<file path="config.mk">
export PLATFORM = asap7
export DESIGN_NAME = fetch_queue_flat
export DESIGN_NICKNAME = d
export VERILOG_FILES = /design/src/rtl/fetch_pkg.sv /design/src/rtl/fetch_queue_if.sv /design/src/rtl/sync_fifo.sv /design/src/rtl/fetch_queue.sv /design/src/flat_wrapper.sv
export SDC_FILE = /design/constraint.sdc
export NUM_CORES = 1
export LEC_CHECK = 0
export BUFFER_PORTS_ARGS = -buffer_cell BUFx2_ASAP7_75t_R
export CAP_MARGIN = 40
export CORE_MARGIN = 2
export CORE_UTILIZATION = 49
export CORNER = WC
export DETAILED_ROUTE_END_ITERATION = 10
export GPL_TIMING_DRIVEN = 0
export PLACE_DENSITY = 0.69
export SLEW_MARGIN = 20
export SYNTH_ARGS = -nofsm -noshare
export SYNTH_HDL_FRONTEND = slang
export SYNTH_HIERARCHICAL = 1
export SYNTH_MINIMUM_KEEP_SIZE = 0
export SYNTH_SLANG_ARGS = --single-unit
</file>
<file path="constraint.sdc">
# times in ps, capacitances in fF
create_clock -name clock -period 2190 [get_ports clock]
set_clock_uncertainty 15 [all_clocks]
set_input_delay 219 -clock clock [delete_from_list [all_inputs] [get_ports clock]]
set_output_delay 219 -clock clock [all_outputs]
set_load 2 [all_outputs]
</file>
<file path="src/rtl/fetch_pkg.sv">
// Shared types and constants for the instruction-fetch front end.
package fetch_pkg;

  localparam int unsigned FQ_XLEN          = 64;
  localparam int unsigned FQ_ILEN          = 32;
  localparam int unsigned INST_BYTES       = 4;
  localparam logic [31:0] NOP_INST         = 32'h0000_0013;
  localparam logic [63:0] DEFAULT_RESET_PC = 64'h8000_0000;

  typedef struct packed {
    logic [FQ_XLEN-1:0] pc;
    logic [FQ_ILEN-1:0] inst;
  } fq_entry_t;

endpackage

</file>
<file path="src/rtl/fetch_queue_if.sv">
// Instruction-memory, redirect and decode-side signals of the fetch queue.
interface fetch_queue_if
  import fetch_pkg::*;
#(
  parameter int unsigned XLEN = FQ_XLEN,
  parameter int unsigned ILEN = FQ_ILEN
);

  logic            imem_req_o;
  logic [XLEN-1:0] imem_addr_o;
  logic            imem_gnt_i;
  logic            imem_rvalid_i;
  logic [ILEN-1:0] imem_rdata_i;
  logic            redirect_i;
  logic [XLEN-1:0] redirect_pc_i;
  logic            valid_o;
  logic [ILEN-1:0] inst_o;
  logic [XLEN-1:0] pc_o;
  logic            ready_i;

  modport master (
    output imem_req_o, imem_addr_o, valid_o, inst_o, pc_o,
    input  imem_gnt_i, imem_rvalid_i, imem_rdata_i, redirect_i, redirect_pc_i, ready_i
  );

  modport slave (
    input  imem_req_o, imem_addr_o, valid_o, inst_o, pc_o,
    output imem_gnt_i, imem_rvalid_i, imem_rdata_i, redirect_i, redirect_pc_i, ready_i
  );

endinterface

</file>
<file path="src/rtl/sync_fifo.sv">
// Synchronous FIFO with flush; pointers wrap modulo DEPTH (power of two).
module sync_fifo #(
  parameter int unsigned WIDTH = 8,
  parameter int unsigned DEPTH = 4
) (
  input  logic                         clk,
  input  logic                         rst,
  input  logic                         push,
  input  logic                         pop,
  input  logic                         flush,
  input  logic [WIDTH-1:0]             wdata,
  output logic [WIDTH-1:0]             rdata,
  output logic [$clog2(DEPTH+1)-1:0]   count
);

  localparam int unsigned PTR_W = $clog2(DEPTH);
  localparam int unsigned CNT_W = $clog2(DEPTH + 1);

  logic [WIDTH-1:0] mem [DEPTH];
  logic [PTR_W-1:0] wr_ptr;
  logic [PTR_W-1:0] rd_ptr;
  logic             do_push;
  logic             do_pop;

  // Flush wins over any push or pop in the same cycle.
  assign do_push = push && !flush;
  assign do_pop  = pop && !flush && (count != '0);
  assign rdata   = mem[rd_ptr];

  always_ff @(posedge clk) begin
    if (do_push) mem[wr_ptr] <= wdata;
  end

  always_ff @(posedge clk or posedge rst) begin
    if (rst) begin
      wr_ptr <= '0;
      rd_ptr <= '0;
      count  <= '0;
    end else if (flush) begin
      wr_ptr <= '0;
      rd_ptr <= '0;
      count  <= '0;
    end else begin
      if (do_push) wr_ptr <= wr_ptr + PTR_W'(1);
      if (do_pop)  rd_ptr <= rd_ptr + PTR_W'(1);
      count <= count + CNT_W'(do_push) - CNT_W'(do_pop);
    end
  end

  a_no_overflow: assert property (@(posedge clk) disable iff (rst)
    !(do_push && !do_pop && (32'(count) == DEPTH)));

endmodule

</file>
<file path="src/rtl/fetch_queue.sv">
// Pipelined instruction fetch with credit-based request throttling and a PC/inst queue.
// Optional same-cycle response bypass to decode: define FETCH_QUEUE_BYPASS_EN.
module fetch_queue
  import fetch_pkg::*;
#(
  parameter int unsigned     XLEN     = FQ_XLEN,
  parameter int unsigned     ILEN     = FQ_ILEN,
  parameter int unsigned     DEPTH    = 4,
  parameter int unsigned     MAX_OUT  = 2,
  parameter logic [XLEN-1:0] RESET_PC = XLEN'(DEFAULT_RESET_PC)
) (
  input  logic             clock,
  input  logic             reset,
  fetch_queue_if.master    fq
);

  localparam int unsigned     CNT_W   = $clog2(DEPTH + 1);
  localparam int unsigned     OUT_W   = $clog2(MAX_OUT + 1);
  localparam int unsigned     ENT_W   = XLEN + ILEN;
  localparam logic [XLEN-1:0] PC_STEP = XLEN'(INST_BYTES);

  logic [XLEN-1:0]  req_pc;
  logic [XLEN-1:0]  resp_pc;
  logic [XLEN-1:0]  redirect_base;
  logic [OUT_W-1:0] inflight;
  logic [OUT_W-1:0] drop;
  logic [OUT_W-1:0] live;
  logic [CNT_W-1:0] count;
  logic [ENT_W-1:0] head;
  logic             req_c;
  logic             grant;
  logic             resp;
  logic             push;
  logic             bypass;
  logic             fifo_push;
  logic             fifo_pop;
  logic             head_valid;

  // Only issue when every response still expected has a guaranteed slot.
  assign live  = inflight - drop;
  assign req_c = !reset && !fq.redirect_i
              && ((32'(count) + 32'(live)) < DEPTH)
              && (32'(inflight) < MAX_OUT);
  assign grant = req_c && fq.imem_gnt_i;

  // Responses with nothing tracked (e.g. stragglers across reset) are ignored.
  assign resp          = fq.imem_rvalid_i && (inflight != '0);
  assign push          = resp && (drop == '0) && !fq.redirect_i;
  assign redirect_base = {fq.redirect_pc_i[XLEN-1:2], 2'b00};
  assign head_valid    = (count != '0);

`ifdef FETCH_QUEUE_BYPASS_EN
  assign bypass = push && !head_valid;
`else
  assign bypass = 1'b0;
`endif

  assign fifo_push = push && !(bypass && fq.ready_i);
  assign fifo_pop  = head_valid && fq.ready_i && !fq.redirect_i;

  sync_fifo #(
    .WIDTH (ENT_W),
    .DEPTH (DEPTH)
  ) u_fifo (
    .clk   (clock),
    .rst   (reset),
    .push  (fifo_push),
    .pop   (fifo_pop),
    .flush (fq.redirect_i),
    .wdata ({resp_pc, fq.imem_rdata_i}),
    .rdata (head),
    .count (count)
  );

  // Fetch/response PCs and credit counters; a redirect re-derives drop from inflight.
  always_ff @(posedge clock or posedge reset) begin
    if (reset) begin
      req_pc   <= RESET_PC;
      resp_pc  <= RESET_PC;
      inflight <= '0;
      drop     <= '0;
    end else if (fq.redirect_i) begin
      req_pc   <= redirect_base;
      resp_pc  <= redirect_base;
      inflight <= inflight - OUT_W'(resp);
      drop     <= inflight - OUT_W'(resp);
    end else begin
      inflight <= inflight + OUT_W'(grant) - OUT_W'(resp);
      if (grant)                 req_pc  <= req_pc + PC_STEP;
      if (push)                  resp_pc <= resp_pc + PC_STEP;
      if (resp && drop != '0)    drop    <= drop - OUT_W'(1);
    end
  end

  assign fq.imem_req_o  = req_c;
  assign fq.imem_addr_o = req_pc;
  assign fq.valid_o     = head_valid || bypass;
  assign fq.pc_o        = head_valid ? head[ENT_W-1:ILEN] : (bypass ? resp_pc : '0);
  assign fq.inst_o      = head_valid ? head[ILEN-1:0] : (bypass ? fq.imem_rdata_i : '0);

endmodule
</file>
<file path="src/flat_wrapper.sv">
// flat-port wrapper written by rule: the top's interface ports become plain ports
module fetch_queue_flat import fetch_pkg::*;
#(
  parameter int unsigned     XLEN     = FQ_XLEN,
  parameter int unsigned     ILEN     = FQ_ILEN,
  parameter int unsigned     DEPTH    = 4,
  parameter int unsigned     MAX_OUT  = 2,
  parameter logic [XLEN-1:0] RESET_PC = XLEN'(DEFAULT_RESET_PC)
)
  (clock, reset, fq_imem_req_o, fq_imem_addr_o, fq_valid_o, fq_inst_o, fq_pc_o, fq_imem_gnt_i, fq_imem_rvalid_i, fq_imem_rdata_i, fq_redirect_i, fq_redirect_pc_i, fq_ready_i);
  fetch_queue_if #(.XLEN(XLEN), .ILEN(ILEN)) fq_i ();
  input  logic clock;
  input  logic reset;
  output wire logic [$bits(fq_i.imem_req_o)-1:0] fq_imem_req_o;
  output wire logic [$bits(fq_i.imem_addr_o)-1:0] fq_imem_addr_o;
  output wire logic [$bits(fq_i.valid_o)-1:0] fq_valid_o;
  output wire logic [$bits(fq_i.inst_o)-1:0] fq_inst_o;
  output wire logic [$bits(fq_i.pc_o)-1:0] fq_pc_o;
  input wire logic [$bits(fq_i.imem_gnt_i)-1:0] fq_imem_gnt_i;
  input wire logic [$bits(fq_i.imem_rvalid_i)-1:0] fq_imem_rvalid_i;
  input wire logic [$bits(fq_i.imem_rdata_i)-1:0] fq_imem_rdata_i;
  input wire logic [$bits(fq_i.redirect_i)-1:0] fq_redirect_i;
  input wire logic [$bits(fq_i.redirect_pc_i)-1:0] fq_redirect_pc_i;
  input wire logic [$bits(fq_i.ready_i)-1:0] fq_ready_i;
  assign fq_imem_req_o = fq_i.imem_req_o;
  assign fq_imem_addr_o = fq_i.imem_addr_o;
  assign fq_valid_o = fq_i.valid_o;
  assign fq_inst_o = fq_i.inst_o;
  assign fq_pc_o = fq_i.pc_o;
  assign fq_i.imem_gnt_i = fq_imem_gnt_i;
  assign fq_i.imem_rvalid_i = fq_imem_rvalid_i;
  assign fq_i.imem_rdata_i = fq_imem_rdata_i;
  assign fq_i.redirect_i = fq_redirect_i;
  assign fq_i.redirect_pc_i = fq_redirect_pc_i;
  assign fq_i.ready_i = fq_ready_i;
  fetch_queue #(.XLEN(XLEN), .ILEN(ILEN), .DEPTH(DEPTH), .MAX_OUT(MAX_OUT), .RESET_PC(RESET_PC)) u_core (.clock(clock), .reset(reset), .fq(fq_i));
endmodule
</file>
==> results of run 1 <==
## metrics by stage
stage | utilization | total power [µW] | cell area [µm²]
6_report | 0.554 | 601 | 467
5_1_grt | 0.554 | 615 | 467
4_1_cts | 0.554 | 599 | 467
3_5_place_dp | 0.538 | 426 | 453
3_3_place_gp | 0.536 | 425 | 452
2_1_floorplan | - | 396 | 425
## layout by cell type, fill, tap and decap left out, types with 4 or more instances in the layout
cell type,count
AND2x2,146
AND3x1,14
AND4x1,28
AND5x1,303
AO21x1,526
AO21x2,57
AO221x1,28
AO22x1,16
AO31x2,13
AO32x1,24
AOI21x1,4
BUFx10,7
BUFx12f,15
BUFx16f,32
BUFx2,548
BUFx3,32
BUFx4f,5
DFFASRHQNx1,135
DFFHQNx1,384
INVx1,541
INVx2,4
NAND2x1,110
NOR2x1,148
NOR3x1,5
OA211x2,108
OA21x2,104
OA31x2,4
OAI21x1,15
OR2x2,32
OR3x1,66
OR4x1,60
OR5x1,123
TIEHIx1,135
TIELOx1,10
XNOR2x1,5
XNOR2x2,36
## logic make-up after synthesis
group / Yosys count / synth area share
simple gates: 1039 / 0.251
compound gates: 907 / 0.219
buf+inv: 883 / 0.124
flops: 519 / 0.390
xor+xnor: 41 / 0.0159
other cells: 3 / 0.000313
fa+ha+maj: 1 / 0.000487
## area by class of cell
cell class,instances,area [µm²]
fill,4709,376
multi-input combinational,1988,204
sequential,519,163
buffer,336,27.9
inverter,547,24.1
timing repair buffer,263,20.2
clock buffer,48,13.0
tap,268,7.81
tie,145,6.34
clock inverter,6,0.554
## critical path: stages (launching register included)
cell and delay [ps]:
DFFASRHQNx1 87, BUFx2 55, AND2x2 40, OR4x1 94, INVx1 90, BUFx2 107
BUFx2 102, BUFx2 73, OR4x1 36, INVx1 19, FAx1 39, XNOR2x2 65
XNOR2x2 43, AND2x2 28
## flip-flops by register name (all words and copies together), names as in the netlist
| name | flops |
|---|---|
| u_core/u_fifo/mem | 384 |
| u_core/fq.imem_addr_o | 62 |
| u_core/resp_pc | 62 |
| u_core/u_fifo/count | 3 |
| u_core/drop | 2 |
| u_core/inflight | 2 |
| u_core/u_fifo/rd_ptr | 2 |
| u_core/u_fifo/wr_ptr | 2 |
## path summary, 6_finish.rpt
check	start	to	depth (start not counted)
worst max-delay path	u_core/inflight[0]	u_core/u_fifo/count[2]	13
worst min-delay path	u_core/u_fifo/mem[1][72]	u_core/u_fifo/mem[1][72]	1
worst max register to register	u_core/inflight[0]	u_core/u_fifo/count[2]	13
worst min register to register	u_core/u_fifo/mem[1][72]	u_core/u_fifo/mem[1][72]	1
max in group asynchronous	reset	u_core/fq.imem_addr_o[21]	5
min in group asynchronous	reset	u_core/resp_pc[53]	2
## cells in the mapped netlist (all sizes together)
library cell / n
AO21: 583
INV: 547
DFFHQN: 384
BUF: 336
AND5: 303
NOR2: 148
AND2: 146
DFFASRHQN: 135
OR5: 123
NAND2: 110
OA211: 108
OA21: 104
OR3: 66
OR4: 63
XNOR2: 41
OR2: 32
AND4: 28
AO221: 28
AO32: 24
AO22: 16
OAI21: 15
AND3: 14
AO31: 13
NOR3: 5
AOI21: 4
OA31: 4
AOI211: 3
AO211: 2
TIEHI: 2
FA: 1
NAND3: 1
OA222: 1
OA22: 1
OAI22: 1
TIELO: 1
## routing by layer
layer / GRT usage / vias up / wire (µm)
M6: 0 / 0 / 0
M5: 0.0218 / 4 / 310
M1: - / 12740 / -
M2: 0.300 / 18662 / 4590
M7: 0 / - / 0
M4: 0.0414 / 233 / 1630
M3: 0.243 / 2797 / 5550
## power by group through the flow
stage	Sequential, µW	Clock, µW	Combinational (µW)
2_1_floorplan	283	0	113
3_3_place_gp	285	0	140
3_5_place_dp	285	0	141
4_1_cts	278	179	142
5_1_grt	280	186	150
6_report	279	179	143
==> flow_metrics.env, run 1 <==
export IMPL_rows=107
export IMPL_placedCellCount=4066
export IMPL_hp_class="reg2reg"
export IMPL_boundaryPins=264
export IMPL_p_int_uw=429
export IMPL_vias=34436
export IMPL_status="completed"
export IMPL_first_pass_iters=4
export IMPL_numPortBuffers=259
export IMPL_htree_levels=1
export IMPL_required_ps=2285
export IMPL_setup_viol=0
export IMPL_routed_wirelength_mm=12.1
export IMPL_synthCells=3393
export IMPL_vias_per_cell=8.36
export IMPL_gp_congestion=0.590
export IMPL_cp_max_fo=16
export IMPL_grt_overflow=0
export IMPL_cts_buffers=30
export IMPL_arrival_ps=1040
export IMPL_wl_per_cell_um=2.93
export IMPL_synth_cell_types=44
export IMPL_clk_latency_ps=152
export IMPL_clockBufferDepth=3
export IMPL_drive_above_1_share=0.303
export IMPL_n_antenna_cell=0
export IMPL_clkPwrFrac=0.298
export IMPL_grt_pass1_wl_mm=17.5
export IMPL_cap_viol_max_count=0
export IMPL_synth_avg_cell_area_um2=0.123
export IMPL_grt_pass1_vias=29672
export IMPL_ys_seq_elements=519
export IMPL_die_h_um=33.2
export IMPL_syn_area_um2=419
export IMPL_critPathLaunchType="flop"
export IMPL_synth_top_cell_by_area="DFFHQNx1"
export IMPL_post_cts_resized=0
export IMPL_grt_max_degree=33
export IMPL_seqPwrFrac=0.464
export IMPL_post_route_drc_count=0
export IMPL_drt_iter0_markers=942
export IMPL_worst_setup_path_end_kind="flop"
export IMPL_grt_use_total=0.124
export IMPL_p_comb_frac=0.238
export IMPL_cts_tree="built"
export IMPL_postCtsSetupBuffers=0
export IMPL_preCtsSetupSlack_ps=1171
export IMPL_synth_area_leaders="DFFHQNx1, DFFASRHQNx1, AO21x1"
export IMPL_critPathKind="reg2reg"
export IMPL_syn2layout_area_growth_pct=11.4
export IMPL_leakagePower_uw=5.83
export IMPL_netSwitchingPower_uw=166
export IMPL_start_util=0.497
export IMPL_swShare=0.276
export IMPL_power_density_nw_per_um2=1290
export IMPL_finalNonFillerCells=4120
export IMPL_worst_slew_pin_slew_ps=145
export IMPL_nNetsFinal=3933
export IMPL_fin_crit_sh=0.432
export IMPL_path_clk_slew_ps=26
export IMPL_max_freq_mhz=1060
export IMPL_cts_hold_buffers=0
export IMPL_hold_viol=0
export IMPL_synth_warnings=34
export IMPL_die_w_um=33.2
export IMPL_dp_hpwl_mm=9.17
export IMPL_reg2reg_slack_ps=1245
export IMPL_hold_worst_slack_ps=62.7
export IMPL_drv_slew=0
export IMPL_seq_area_frac_synth=0.390
export IMPL_fp_dieArea_um2=1100
export IMPL_core_um2=842
export IMPL_cts_root_buf="BUFx8"
export IMPL_tns_ps=0
export IMPL_rsz0062_at_grt="false"
export IMPL_slew_headroom=0.548
export IMPL_layout_min_cycle_time_ps=945
export IMPL_ant_nets=0
export IMPL_numClockSinks=519
export IMPL_fin_ws_ps=1245
export IMPL_peakVddDrop_mv=0.768
export IMPL_synth_top_area_share=0.267
Power figures use the tool's default switching activity.
==> run 2, diff against run 1 <==
--- a/config.mk
+++ b/config.mk
@@ -12,7 +12,7 @@
 export CORNER = WC
 export DETAILED_ROUTE_END_ITERATION = 10
 export GPL_TIMING_DRIVEN = 0
-export PLACE_DENSITY = 0.69
+export PLACE_DENSITY = 0.72
 export SLEW_MARGIN = 20
 export SYNTH_ARGS = -nofsm -noshare
 export SYNTH_HDL_FRONTEND = slang
==> constraint.sdc (replaced) <==
# times in ps, capacitances in fF
create_clock -name clock -period 830 [get_ports clock]
set_clock_uncertainty 15 [all_clocks]
set_input_delay 83 -clock clock [delete_from_list [all_inputs] [get_ports clock]]
set_output_delay 83 -clock clock [all_outputs]
set_load 2 [all_outputs]
==> flow_metrics.env, run 2 (same netlist as run 1, synthesis figures left out) <==
export IMPL_drive_above_1_share=0.333
export IMPL_hold_viol=0
export IMPL_vias_per_cell=8.15
export IMPL_drv_slew=0
export IMPL_htree_levels=1
export IMPL_final_cell_mix="BUFx2, INVx1, AO21x1"
export IMPL_path_cells="BUFx2, AND2x2, OR4x1, INVx2, BUFx3, BUFx2, OR4x1, INVx1, FAx1, XNOR2x2, XNOR2x2, AND2x2"
export IMPL_regMostFlops="u_core/u_fifo/mem"
export IMPL_peakVddDrop_mv=1.93
export IMPL_rsz0062_at_grt="false"
export IMPL_grt_overflow=0
export IMPL_start_util=0.497
export IMPL_layout_commonest_cell="BUFx2"
export IMPL_slowest_delay_ps=99
export IMPL_rows=107
export IMPL_setup_viol=0
export IMPL_post_route_drc_count=0
export IMPL_grt_use_total=0.124
export IMPL_worst_slew_pin_slew_ps=153
export IMPL_numPortBuffers=259
export IMPL_placedCellCount=4065
export IMPL_boundaryPins=264
export IMPL_syn2layout_area_growth_pct=14.5
export IMPL_routed_wirelength_mm=12.1
export IMPL_grt_pass1_wl_mm=17.6
export IMPL_critPathLaunchType="flop"
export IMPL_fin_crit_sh=0.981
export IMPL_arrival_ps=910
export IMPL_grt_max_degree=47
export IMPL_layout_min_cycle_time_ps=814
export IMPL_slowest_stage="OR4x1"
export IMPL_wl_per_cell_um=2.81
export IMPL_cp_max_fo=25
export IMPL_die_h_um=33.2
export IMPL_worst_setup_path_end_kind="flop"
export IMPL_slew_headroom=0.523
export IMPL_ant_nets=0
export IMPL_dp_hpwl_mm=9.04
export IMPL_hp_class="in2reg"
export IMPL_grt_pass1_vias=30268
export IMPL_required_ps=926
export IMPL_status="completed"
export IMPL_gp_congestion=0.592
export IMPL_n_antenna_cell=0
export IMPL_cts_buffers=30
export IMPL_clk_latency_ps=152
export IMPL_critPathKind="reg2reg"
export IMPL_largest_register_ffs=384
export IMPL_clockBufferDepth=3
export IMPL_final_fill_count=4599
export IMPL_power_density_nw_per_um2=3310
export IMPL_numClockSinks=519
export IMPL_fin_ws_ps=15.9
export IMPL_fp_dieArea_um2=1100
export IMPL_max_freq_mhz=1230
export IMPL_cap_viol_max_count=0
export IMPL_leakagePower_uw=5.99
export IMPL_post_route_util=0.569
export IMPL_path_clk_slew_ps=26
export IMPL_vias=34977
export IMPL_nNetsFinal=4103
export IMPL_wl_m3_mm=5.58
export IMPL_m2_length_mm=4.47
export IMPL_wl_m4_mm=1.74
export IMPL_cts_root_buf="BUFx8"
export IMPL_die_w_um=33.2
export IMPL_core_um2=842
export IMPL_cts_tree="built"
export IMPL_drt_iter0_markers=1144
export IMPL_finalNonFillerCells=4292
export IMPL_preCtsSetupSlack_ps=-82.0
export IMPL_first_pass_iters=4
==> run 2: critical path, delay by kind of cell, from the launching register on <==
family	cells	cell delay [ps]
buffers and inverters	5	311
xor gates and xnor gates	2	107
and+or+nand+nor	4	203
DFF	1	86
adders and majority gates	1	40
==> run 2: area by class of cell <==
cell class | count | area (µm²) | share of cell area
inverters | 547 | 24.1 | 0.0503
multi-input cells | 1988 | 204 | 0.425
clock buffers | 45 | 12.4 | 0.0259
flip-flops and latches | 519 | 163 | 0.340
plain buffers | 335 | 27.9 | 0.0581
tie cells | 145 | 6.34 | 0.0132
well taps | 268 | 7.81 | 0.0163
clock inverters | 11 | 1.46 | 0.00304
repair buffers | 434 | 32.6 | 0.0680
==> run 2: power by group <==
group	leakage, µW	switching (µW)	internal, µW
logic	4.39	189	189
clock network	0.285	215	254
registers	1.32	41.6	690
==> run 2: metal layers <==
metal	vias up	global-route usage
M1	13082	-
M2	18718	0.298
M3	2964	0.246
M4	211	0.0437
M5	2	0.0169
M6	0	0
M7	-	0
==> run 2: path summary, 6_finish.rpt <==
kind                                          start                   endpoint  slack, ps  cells past startpoint
max                              u_core/inflight[0]     u_core/u_fifo/count[2]         16                     12
min in group asynchronous                     reset         u_core/resp_pc[52]          9                      4
min                            fq_redirect_pc_i[10]  u_core/fq.imem_addr_o[10]          8                      4
max in group asynchronous                     reset         u_core/resp_pc[21]        620                      6
min reg2reg                u_core/u_fifo/mem[1][72]   u_core/u_fifo/mem[1][72]         64                      1
max reg2reg                      u_core/inflight[0]     u_core/u_fifo/count[2]         16                     12
==> run 2: per-stage QoR <==
| step | TNS [ps] | cell area, µm² | hold WS [ps] | total power (µW) |
|---|---|---|---|---|
| 2_1_floorplan | 0 | 425 | 59.0 | 1040 |
| 3_3_place_gp | -86.1 | 452 | 61.3 | 1110 |
| 3_5_place_dp | -87.5 | 453 | 62.8 | 1120 |
| 4_1_cts | 0 | 479 | 0.0351 | 1580 |
| 5_1_grt | 0 | 479 | 0.590 | 1620 |
| 6_report | 0 | 479 | 7.75 | 1590 |
==> run 2: timing repair <==
action	4_1_cts	5_1_grt
hold buffers	170	2
endpoints found under the hold margin	287	2
setup buffers	0	0
setup endpoints to repair	2	0
gates resized for setup	2	0
